`src/rtl/scan_host_pkg.sv`:
```
// scan_host_pkg: shared widths and the sequencer state type for the scan host.
//   SCAN_IN_W  - packed DUT input vector carried in the wrapper's input cells
//   SCAN_OUT_W - captured {idle, dout[31:0]}
//   SCAN_W     - total wrapper chain length (outputs first, then inputs)
//   RUN_W      - width of the free-running cycle count
package scan_host_pkg;

  localparam int SCAN_IN_W   = 47;
  localparam int SCAN_OUT_W  = 33;
  localparam int SCAN_W      = 80;
  localparam int RUN_W       = 16;
  localparam int SHIFT_CNT_W = 7;

  localparam logic [SHIFT_CNT_W-1:0] SHIFT_LAST = SHIFT_CNT_W'(SCAN_W - 1);

  typedef enum logic [2:0] {
    IDLE    = 3'd0,
    CAPTURE = 3'd1,
    SHIFT   = 3'd2,
    TAIL    = 3'd3,
    RUN     = 3'd4
  } state_t;

endpackage

```
`src/rtl/scan_host_if.sv`:
```
// scan_host_if: transaction-side bus of the scan host.
//   req        - start one transaction (taken only while busy=0)
//   in_vec     - packed DUT inputs applied through the chain
//   run_cycles - number of DUT clock enables after the shift
//   busy       - transaction in flight
//   out_vec    - captured {idle, dout}
//   out_valid  - one-cycle pulse when out_vec updates
//   echo_err   - sticky echo-mismatch flag
// master: transaction issuer; slave: scan_host.
interface scan_host_if;
  import scan_host_pkg::*;

  logic                  req;
  logic [SCAN_IN_W-1:0]  in_vec;
  logic [RUN_W-1:0]      run_cycles;
  logic                  busy;
  logic [SCAN_OUT_W-1:0] out_vec;
  logic                  out_valid;
  logic                  echo_err;

  modport master (
    output req, in_vec, run_cycles,
    input  busy, out_vec, out_valid, echo_err
  );

  modport slave (
    input  req, in_vec, run_cycles,
    output busy, out_vec, out_valid, echo_err
  );

endinterface

```
`src/rtl/scan_host.sv`:
```
// scan_host: drives a scan wrapper through CAPTURE / SHIFT / TAIL / RUN.
// Each transaction captures the DUT outputs, shifts the new input vector in
// while the old chain contents come out, then lets the DUT run for
// run_cycles enables. The value returned therefore reflects the DUT state
// left by the previous transaction's RUN phase.
//   clk, rst - single clock, synchronous active-high reset
//   host     - transaction bus (scan_host_if.slave)
//   tc, ts   - wrapper capture / shift controls (registered)
//   di       - serial data into the chain (registered)
//   do_in    - wrapper's registered serial output
module scan_host
  import scan_host_pkg::*;
(
  input  logic        clk,
  input  logic        rst,
  scan_host_if.slave  host,
  output logic        tc,
  output logic        ts,
  output logic        di,
  input  logic        do_in
);

  state_t                 state, nxt;
  logic [SHIFT_CNT_W-1:0] shift_cnt;
  logic [RUN_W-1:0]       run_cnt;
  logic [RUN_W-1:0]       run_len;
  logic [SCAN_W-1:0]      tx_sr;
  logic [SCAN_W-1:0]      rx_sr;
  logic [SCAN_IN_W-1:0]   cur_vec;
  logic [SCAN_IN_W-1:0]   prev_vec;
  logic [SCAN_OUT_W-1:0]  out_vec_q;
  logic                   out_valid_q;
  logic                   echo_err_q;
  logic                   echo_vld;
  logic                   accept;
  logic                   shift_last;
  logic                   run_last;
  logic                   tc_d, ts_d, di_d;

  assign accept     = host.req && (state == IDLE);
  assign shift_last = (shift_cnt == SHIFT_LAST);
  assign run_last   = (run_cnt == (run_len - 1'b1));

  assign host.busy      = (state != IDLE);
  assign host.out_vec   = out_vec_q;
  assign host.out_valid = out_valid_q;
  assign host.echo_err  = echo_err_q;

  // State register
  always_ff @(posedge clk) begin
    if (rst) state <= IDLE;
    else     state <= nxt;
  end

  // Next-state logic
  always_comb begin
    nxt = state;
    case (state)
      IDLE:    if (accept) nxt = CAPTURE;
      CAPTURE: nxt = SHIFT;
      SHIFT:   if (shift_last) nxt = TAIL;
      TAIL:    nxt = (run_len != '0) ? RUN : IDLE;
      RUN:     if (run_last) nxt = IDLE;
      default: nxt = IDLE;
    endcase
  end

  // Output decode from the next state so the wrapper pins come straight
  // from flops and line up with the state they belong to.
  always_comb begin
    tc_d = 1'b1;
    ts_d = 1'b0;
    di_d = 1'b0;
    case (nxt)
      SHIFT: begin
        tc_d = 1'b0;
        ts_d = 1'b1;
        di_d = tx_sr[SCAN_W-1];
      end
      RUN:     tc_d = 1'b0;
      default: ;
    endcase
  end

  always_ff @(posedge clk) begin
    if (rst) begin
      tc <= 1'b1;
      ts <= 1'b0;
      di <= 1'b0;
    end else begin
      tc <= tc_d;
      ts <= ts_d;
      di <= di_d;
    end
  end

  // Phase counters; both sit at zero outside their own phase.
  always_ff @(posedge clk) begin
    if (rst) begin
      shift_cnt <= '0;
      run_cnt   <= '0;
    end else begin
      shift_cnt <= (state == SHIFT && !shift_last) ? shift_cnt + 1'b1 : '0;
      run_cnt   <= (state == RUN && !run_last)     ? run_cnt + 1'b1   : '0;
    end
  end

  // Data path: transmit/receive shift registers and latched request.
  // tx_sr holds the sequence {33 zeros, in_vec} with the next bit at the MSB;
  // it advances whenever the following cycle is a shift cycle.
  always_ff @(posedge clk) begin
    if (accept) begin
      cur_vec <= host.in_vec;
      run_len <= host.run_cycles;
      tx_sr   <= {{SCAN_OUT_W{1'b0}}, host.in_vec};
    end else if (nxt == SHIFT) begin
      tx_sr   <= tx_sr << 1;
    end
    if (state == SHIFT) rx_sr <= {rx_sr[SCAN_W-2:0], do_in};
    if (state == TAIL)  prev_vec <= cur_vec;
  end

  // Result and echo check at the end of TAIL. rx_sr[79] is the first sample
  // (idle), rx_sr[46:0] is the input vector applied by the prior transaction.
  // echo_vld is cleared by reset because an aborted shift leaves the chain
  // contents meaningless.
  always_ff @(posedge clk) begin
    if (rst) begin
      out_vec_q   <= '0;
      out_valid_q <= 1'b0;
      echo_err_q  <= 1'b0;
      echo_vld    <= 1'b0;
    end else begin
      out_valid_q <= (state == TAIL);
      if (state == TAIL) begin
        out_vec_q <= rx_sr[SCAN_W-1 -: SCAN_OUT_W];
        if (echo_vld && (rx_sr[SCAN_IN_W-1:0] != prev_vec)) echo_err_q <= 1'b1;
        echo_vld  <= 1'b1;
      end
    end
  end

endmodule

```
`src/flat_wrapper.sv`:
```
// flat-port wrapper written by rule: the top's interface ports become plain ports
module scan_host_flat import scan_host_pkg::*;
  (clk, rst, tc, ts, di, do_in, host_req, host_in_vec, host_run_cycles, host_busy, host_out_vec, host_out_valid, host_echo_err);
  scan_host_if host_i ();
  input  logic clk;
  input  logic rst;
  output logic tc;
  output logic ts;
  output logic di;
  input  logic do_in;
  input wire logic [$bits(host_i.req)-1:0] host_req;
  input wire logic [$bits(host_i.in_vec)-1:0] host_in_vec;
  input wire logic [$bits(host_i.run_cycles)-1:0] host_run_cycles;
  output wire logic [$bits(host_i.busy)-1:0] host_busy;
  output wire logic [$bits(host_i.out_vec)-1:0] host_out_vec;
  output wire logic [$bits(host_i.out_valid)-1:0] host_out_valid;
  output wire logic [$bits(host_i.echo_err)-1:0] host_echo_err;
  assign host_i.req = host_req;
  assign host_i.in_vec = host_in_vec;
  assign host_i.run_cycles = host_run_cycles;
  assign host_busy = host_i.busy;
  assign host_out_vec = host_i.out_vec;
  assign host_out_valid = host_i.out_valid;
  assign host_echo_err = host_i.echo_err;
  scan_host u_core (.clk(clk), .rst(rst), .host(host_i), .tc(tc), .ts(ts), .di(di), .do_in(do_in));
endmodule
```
`config.mk`:
```
export PLATFORM = ihp-sg13g2
export DESIGN_NAME = scan_host_flat
export DESIGN_NICKNAME = d
export VERILOG_FILES = /design/src/rtl/scan_host_pkg.sv /design/src/rtl/scan_host_if.sv /design/src/rtl/scan_host.sv /design/src/flat_wrapper.sv
export SDC_FILE = /design/constraint.sdc
export NUM_CORES = 1
export LEC_CHECK = 0
export BUFFER_PORTS_ARGS = -buffer_cell sg13g2_buf_4
export CAP_MARGIN = 10
export CELL_PAD_IN_SITES_DETAIL_PLACEMENT = 0
export CELL_PAD_IN_SITES_GLOBAL_PLACEMENT = 2
export CORE_MARGIN = 20
export CORE_UTILIZATION = 45
export CTS_CLUSTER_DIAMETER = 80
export CTS_CLUSTER_SIZE = 5
export DETAILED_ROUTE_END_ITERATION = 8
export GPL_TIMING_DRIVEN = 1
export PLACE_DENSITY_LB_ADDON = 0.2
export SKIP_LAST_GASP = 1
export SYNTH_ARGS = -nofsm -noshare
export SYNTH_HDL_FRONTEND = slang
export SYNTH_SLANG_ARGS = --single-unit
```
`constraint.sdc`:
```
create_clock -name clk -period 2.7 [get_ports clk]
set_input_delay 0.135 -clock clk [delete_from_list [all_inputs] [get_ports clk]]
set_output_delay 0.135 -clock clk [all_outputs]
set_load 0.01 [all_outputs]
```
[After elaboration in Yosys (flattened, before gate mapping)]
Index checks and enable logic that the tools add are counted.
Storage, ports and cells
  output and inout bits: 39
  logic and storage cells: 55
  bits in registers: 335
  input bits: 67
Cells by class
  reductions and logical operators: 15
  mux-type cells: 9
  bitwise gates (word level): 3
  equality and inequality tests: 9
  add/sub/neg operators: 3
Operators by type and width (count)
  47-bit two-way mux: 2
  47-bit inequality test: 1
  16-bit by 1-bit adder with 16-bit output (second input constant): 1
  16-bit equality test: 1
  16-bit nonzero test: 1
  16-bit by 1-bit subtractor with 16-bit output (second input constant): 1
  3-bit case mux with 5 select lines: 1
  3-bit two-way mux: 4
  3-bit by 2-bit equality test with 1-bit output (second input constant): 3
  2-bit OR reduction: 4
  7-bit by 1-bit adder with 7-bit output (second input constant): 1
  7-bit equality test (second input constant): 1
  3-bit equality test (second input constant): 2
  1-bit logical AND: 4
  3-bit by 1-bit equality test with 1-bit output (second input constant): 1
  3-bit zero test: 1
  1-bit NOT: 3
  3-bit nonzero test: 1
  1-bit zero test: 2
  1-bit two-way mux: 2
  2-bit AND reduction: 1
  2-bit nonzero test: 1

[Logic depth before layout (Yosys ltp)]
Gate-level depths: netlist (run 1).
  depth in word-level cells: 7
  mapped depth: 11
  mapped depth without buffers: 6

[Worst setup path after synthesis (run 1)]
No wires, ideal clock.
  path type: reg2reg
  start: register u_core.run_len[0]
  end: register u_core.run_cnt[10]
  period minus slack after synthesis: 1534 ps
  setup time: 131 ps
  cell stages (with the launch flop): 11
  path slack: 1166 ps
  data required time: 2569 ps
  arrival time: 1403 ps
  buffers on the path: 4
  cells stage by stage: dfrbpq_1 buf_8 or4_1 buf_4 nor4_2 mux2_1 a22oi_1 and4_1 buf_8 buf_16 nor3_2
Between the ends
  longest elaborated chain between the ends: 6
RTL lines
  from (decl): RTL line scan_host.sv:26  | logic [RUN_W-1:0] run_len;
  from (signal assigned): RTL line scan_host.sv:114  | run_len <= host.run_cycles;
  16-bit by 1-bit subtractor with 16-bit output: RTL line scan_host.sv:42  | assign run_last = (run_cnt == (run_len - 1'b1));
  16-bit equality test: RTL line scan_host.sv:42
  1-bit zero test: RTL line scan_host.sv:104  | run_cnt <= (state == RUN && !run_last) ? run_cnt + 1'b1 : '0;
  1-bit logical AND: RTL line scan_host.sv:104
  1-bit NOT (no line)
  2-bit OR reduction (no line)
  to (signal assigned): RTL line scan_host.sv:104
  to (decl): RTL line scan_host.sv:25  | logic [RUN_W-1:0] run_cnt;
No other way between the ends.
A chain may end at the register's enable or synchronous reset.

[Worst setup path after layout (run 1)]
  start: register u_core.run_len[1]
  end: register u_core.run_cnt[1]
Same word-level chain as after synthesis.

==> results.py, run 1 <==
metrics = {
    "min_path": {
        "holdPathEnd": "u_core.run_len[6]",
        "min_path_cells": 4,
        "min_from": "host_req",
        "hold_class": "in -> reg",
    },
    "floorplanning": {
        "chipHeight_um": 284,
        "start_util_pct": 46.3,
        "die_w_um": 284,
        "row_count": 63,
        "die-area_um2": 80800,
        "core-area_um2": 58100,
        "ios": 106,
        "n_tap_cell": 0,
    },
    "sta": {
        "max_slew_margin_pct": 86.8,
        "tightest_slew_ps": 330,
        "finalCritPeriodShare_pct": 69.2,
        "fin_skew_ps": 9.96,
        "period_needed_ps": 1870,
        "final_hold_viol_count": 0,
        "drv_fanout": 1,
        "rsz0062_at_grt": "no",
        "fin_setup_tns_ps": 0,
        "setup_viol": 0,
        "fmax_mhz": 535,
        "maxSlewViolCount": 0,
    },
    "yosys": {
        "syn-cell-area_um2": 26900,
        "ys_ff_latch": 335,
        "synth-simple-area-share_pct": 8.35,
        "synthCells": 1151,
        "synth_comb_area_leader": "multiplexers",
        "synth_top_area_share_pct": 61.1,
        "synth_area_leaders": "dfrbpq_1 (61%), mux2_1 (19%), xnor2_1 (3.6%)",
        "synthXorXnorAreaFrac_pct": 4.43,
        "yosys-top-cells-count": "dfrbpq_1 (335), mux2_1 (283), nand2_1 (82)",
        "synthMuxAreaShare_pct": 19.1,
        "synth_area_leader_cell": "dfrbpq_1",
        "synth-compound-area-share_pct": 2.94,
        "synth.avg_cell_area_um2": 23.3,
        "yosysMostFrequentCell": "dfrbpq_1",
        "synthFlopType": "dfrbpq_1",
        "ys_seq_area_share_pct": 61.1,
        "synthDistinctLibCells": 33,
        "yosysWarnings": 1,
    },
    "setup_path": {
        "end_kind": "register",
        "arrival_ps": 2130,
        "required_ps": 2960,
        "r2r-start": "u_core.run_len[1]",
        "r2r-end": "u_core.run_cnt[1]",
        "cp-start-kind": "register",
        "ff2ff_setup_slack_ps": 830,
        "worstPathMaxFanout": 8,
        "worst-setup-path-type": "reg -> reg",
        "worst_r2r_path_depth": 7,
    },
    "job": {
        "maxCapViolations": 0,
    },
    "routing": {
        "post_drt_wl_per_cell_um": 23.3,
        "ant_nets": 0,
        "vias": 8990,
        "totalWireLength_um": 40900,
        "first_pass_iters": 4,
        "wl_metal2_um": 22500,
        "drt_iter0_drc": 238,
        "wl_metal4_um": 28,
        "wl_metal3_um": 18400,
        "viasPerCell": 5.11,
        "drc_errors": 0,
    },
    "global_routing": {
        "grt_pass1_wl_um": 65500,
        "grt_pass1_vias": 10200,
        "grt_max_degree": 17,
        "antenna_found_initial": 0,
        "grt.total_usage_pct": 6.75,
        "grt_overflow": 0,
    },
    "status": {
        "violations": "max-fanout violations",
        "status": "finished, violations left",
    },
    "cells_and_area": {
        "antennaDiodeCount": 0,
        "nets": 1815,
        "fin_cells": 1759,
        "area_growth_pct": 34.3,
        "nFillCells": 2716,
        "drive_gt1_share_pct": 12.7,
    },
    "pwr": {
        "leakage_uw": 1.68,
        "irDropWorstVdd_mv": 17.9,
        "p_per_area_nw_per_um2": 482,
    },
    "placed_design": {
        "dpl.cell_count": 1597,
        "gp_routability_congestion": 0.492,
        "port_buffers": 105,
        "dp_hpwl_um": 30500,
    },
    "cts": {
        "htree_levels": 4,
        "clk_path_buf_depth": 3,
        "cts-root-buf": "buf_8",
        "cts_tree": "done",
        "postCtsSetupBuffers": 0,
        "clock_latency_ps": 390,
        "cts_buffers": 84,
        "cts.sinks": 335,
        "clkTransAtPathRegs_ps": 20,
    },
}
-- kinds of logic (layout without fill, tap and decap cells) --
kind of cell,after synthesis,count (layout)
other cells,1,335
flops,335,335
mux,283,283
simple gates,239,239
xor+xnor,82,82
compound gates,85,85
buf+inv,126,400
-- power breakdown --
group,internal (uW),switching (uW)
Clock,5170,1880
Combinational,1160,697
Sequential,8070,434
-- per-stage QoR --
step	cell area (um^2)	hold slack, ps	total power [uW]	setup WS (ps)	util [%]
2_1_floorplan	29300	231	9900	1170	-
3_3_place_gp	30600	275	10300	877	52.8
3_5_place_dp	30600	274	10400	803	52.8
4_1_cts	36100	65.9	17500	783	62.1
5_1_grt	36100	76.3	18000	644	62.1
6_report	36100	98.7	17400	832	62.1
-- worst max path at each step --
stage                           start                  to  cells past startpoint
finish              u_core.run_len[1]   u_core.run_cnt[1]                      7
global route          u_core.state[0]     u_core.tx_sr[3]                      8
floorplan           u_core.run_len[0]  u_core.run_cnt[10]                     10
CTS                   u_core.state[0]     u_core.tx_sr[5]                      8
global placement    u_core.run_len[1]   u_core.run_cnt[1]                      7
detailed placement    u_core.state[0]     u_core.tx_sr[3]                      8
-- per-layer routing --
metal   GRT usage, %  share of wire [%]
Metal2          16.4                 55
Metal3          11.1                 45
Metal4             0              0.068
Metal5             0                  0
-- critical path: stages (launching register included) --
cell and delay, ps:
dfrbpq_1 230, or4_1 350, nor4_2 260, mux2_1 220, a22oi_1 120, and4_1 250, buf_1 220, nor3_1 80
-- flip-flops by register name, indices dropped and copies added (netlist names), 3 cells and up --
register             flops
u_core.prev_vec         47
u_core.cur_vec          47
u_core.run_len          16
u_core.rx_sr            80
u_core.shift_cnt         7
u_core.state             3
u_core.run_cnt          16
u_core.host.out_vec     33
u_core.tx_sr            80
-- final cells by class --
type                    count  area (um^2)  area share, %
inverters                  45          245          0.679
multi-input cells         689         9360           25.9
repair buffers            258         3260           9.03
clock buffers              97         4380           12.1
flip-flops and latches    335        16400           45.5
tie cells                 335         2430           6.74
-- layout by cell type (no fill, tap or decap), types with 2 or more instances in the layout --
cell,instances
dfrbpq_1,335
tiehi,335
mux2_1,283
buf_4,109
buf_16,96
nand2_1,82
buf_1,81
xnor2_1,67
dlygate4sd3_1,65
nand3_1,46
inv_1,45
o21ai_1,41
a21oi_1,37
nor2_1,20
nor3_1,16
xor2_1,15
nand4_1,14
nor3_2,10
and2_1,7
nand3b_1,6
or3_1,6
nor4_1,6
nor2b_1,5
and4_1,5
nand2b_1,4
or4_1,4
a22oi_1,4
nor4_2,4
buf_2,3
and3_1,2
or2_1,2
a21o_1,2
-- repair_timing --
action	in CTS	in global routing
gates resized for setup	0	0
hold buffers	65	0
hold endpoints to repair	113	0
No activity file was read; power rests on OpenSTA's default activity.
==> inputs of run 2 (changes only) <==
Settings changed: CORE_UTILIZATION 45 to 44.
Clock period 2.7 ns to 1.91 ns, I/O delays scaled along.
==> results.py, run 2 (synthesis gave the netlist of run 1 again) <==
metrics = {
    "status": {
        "status": "finished, violations left",
        "violations": "max-fanout violations",
    },
    "cells_and_area": {
        "multi_input_area_um2": 9360,
        "regArea_um2": 16400,
        "final_cell_mix": "dfrbpq_1 (335), tiehi (335), mux2_1 (283)",
        "fin_area_um2": 36200,
        "final_core_utilization_pct": 60.7,
        "drive_gt1_share_pct": 13.0,
        "nFillCells": 2830,
        "area_growth_pct": 34.9,
        "antennaDiodeCount": 0,
        "nets": 1821,
        "largest_registers": "u_core.rx_sr: 80 flops, u_core.tx_sr: 80 flops",
    },
    "global_routing": {
        "grt_max_degree": 17,
        "grt_pass1_vias": 10100,
        "antenna_found_initial": 0,
        "grt.total_usage_pct": 6.53,
        "grt_pass1_wl_um": 64300,
        "grt_overflow": 0,
    },
    "routing": {
        "viasPerCell": 5.05,
        "wl_metal2_um": 22200,
        "drc_errors": 0,
        "first_pass_iters": 4,
        "post_drt_wl_per_cell_um": 22.9,
        "totalWireLength_um": 40500,
        "ant_nets": 0,
        "highest_layer": "Metal4",
        "wl_metal3_um": 18200,
        "drt_iter0_drc": 254,
        "vias": 8920,
        "wl_metal4_um": 95,
    },
    "floorplanning": {
        "start_util_pct": 45.0,
        "n_tap_cell": 0,
        "chipHeight_um": 287,
        "core-area_um2": 59700,
        "ios": 106,
        "die-area_um2": 82400,
        "die_w_um": 287,
        "row_count": 64,
    },
    "sta": {
        "holdWs_ps": 52.9,
        "tightest_slew_ps": 412,
        "period_needed_ps": 1780,
        "rsz0062_at_grt": "no",
        "fin_setup_tns_ps": 0,
        "setup_viol": 0,
        "maxSlewViolCount": 0,
        "fin_skew_ps": 8.08,
        "fmax_mhz": 563,
        "final_hold_viol_count": 0,
        "max_slew_margin_pct": 83.6,
        "drv_fanout": 1,
        "finalCritPeriodShare_pct": 93.0,
    },
    "job": {
        "maxCapViolations": 0,
    },
    "cts": {
        "clk_path_buf_depth": 3,
        "clock_latency_ps": 390,
        "postCtsSetupBuffers": 0,
        "clkTransAtPathRegs_ps": 20,
        "cts_tree": "done",
        "cts_buffers": 85,
        "htree_levels": 4,
        "cts-root-buf": "buf_8",
        "cts.sinks": 335,
    },
    "placed_design": {
        "dp_hpwl_um": 30300,
        "gp_routability_congestion": 0.480,
        "dpl_cell_area_um2": 30800,
        "port_buffers": 105,
    },
    "setup_path": {
        "worst-setup-path-type": "reg -> reg",
        "required_ps": 2170,
        "worstPathMaxFanout": 8,
        "worst_r2r_path_depth": 7,
        "arrival_ps": 2040,
        "ff2ff_setup_slack_ps": 130,
        "end_kind": "register",
        "cp-start-kind": "register",
    },
    "pwr": {
        "swShare_pct": 17.3,
        "totalPowerFinal_uw": 24700,
        "clkPwrFrac_pct": 40.6,
        "p_int_uw": 20400,
        "p_per_area_nw_per_um2": 681,
        "irDropWorstVdd_mv": 9.77,
        "p_sw_uw": 4270,
        "leakage_uw": 1.78,
        "p_comb_share_pct": 10.7,
        "sequentialPowerShare_pct": 48.7,
    },
    "min_path": {
        "hold_class": "in -> reg",
        "min_path_cells": 4,
    },
}
-- run 2: cell types whose count changed in the layout (fill, tap and decap cells not counted), sizes merged --
cell | before | now
inv | 45 | 47
buf | 290 | 296
-- run 2: stage by stage --
stage | worst slack (ps) | cells
2_1_floorplan | 376 | 1485
3_3_place_gp | 181 | 1602
3_5_place_dp | 136 | 1602
4_1_cts | 121 | 1767
5_1_grt | 46.7 | 1767
6_report | 133 | 1767
-- run 2: power groups by stage --
stage / Combinational (uW) / Sequential, uW / Clock (uW)
global route: 2880 / 12200 / 10400
finish: 2630 / 12000 / 10000
detailed placement: 2550 / 12100 / 0
global placement: 2520 / 12100 / 0
CTS: 2660 / 12100 / 10100
floorplan: 2150 / 11800 / 0
-- run 2: final cells by class --
class / count / area share (%)
Sequential cell: 335 / 45.3
Multi-Input combinational cell: 689 / 25.8
Clock buffer: 98 / 12.1
Timing Repair Buffer: 263 / 9.30
Tie cell: 335 / 6.71
Inverter: 45 / 0.676
Clock inverter: 2 / 0.0300
-- run 2: layer usage --
metal / track usage, % / vias to the layer above
Metal5: 0 / -
Metal4: 0 / 0
Metal3: 10.9 / 29
Metal2: 15.6 / 3753
Metal1: - / 5138
-- run 2: critical path, stage by stage (launching register included) --
cell,delay (ps)
dfrbpq_1,230
or4_1,350
nor4_2,250
mux2_1,210
a22oi_1,120
and4_1,240
buf_2,180
nor3_2,60
-- run 2: final timing paths --
kind,from,endpoint
max,u_core.run_len[0],u_core.run_cnt[11]
min,host_req,u_core.state[0]
min reg2reg,u_core.tx_sr[77],u_core.tx_sr[77]
max reg2reg,u_core.run_len[0],u_core.run_cnt[11]
-- run 2: what timing repair did --
action,CTS,global route
resized for setup,0,0
endpoints found under the setup margin,0,0
hold buffers,65,0
hold endpoints to repair,117,0
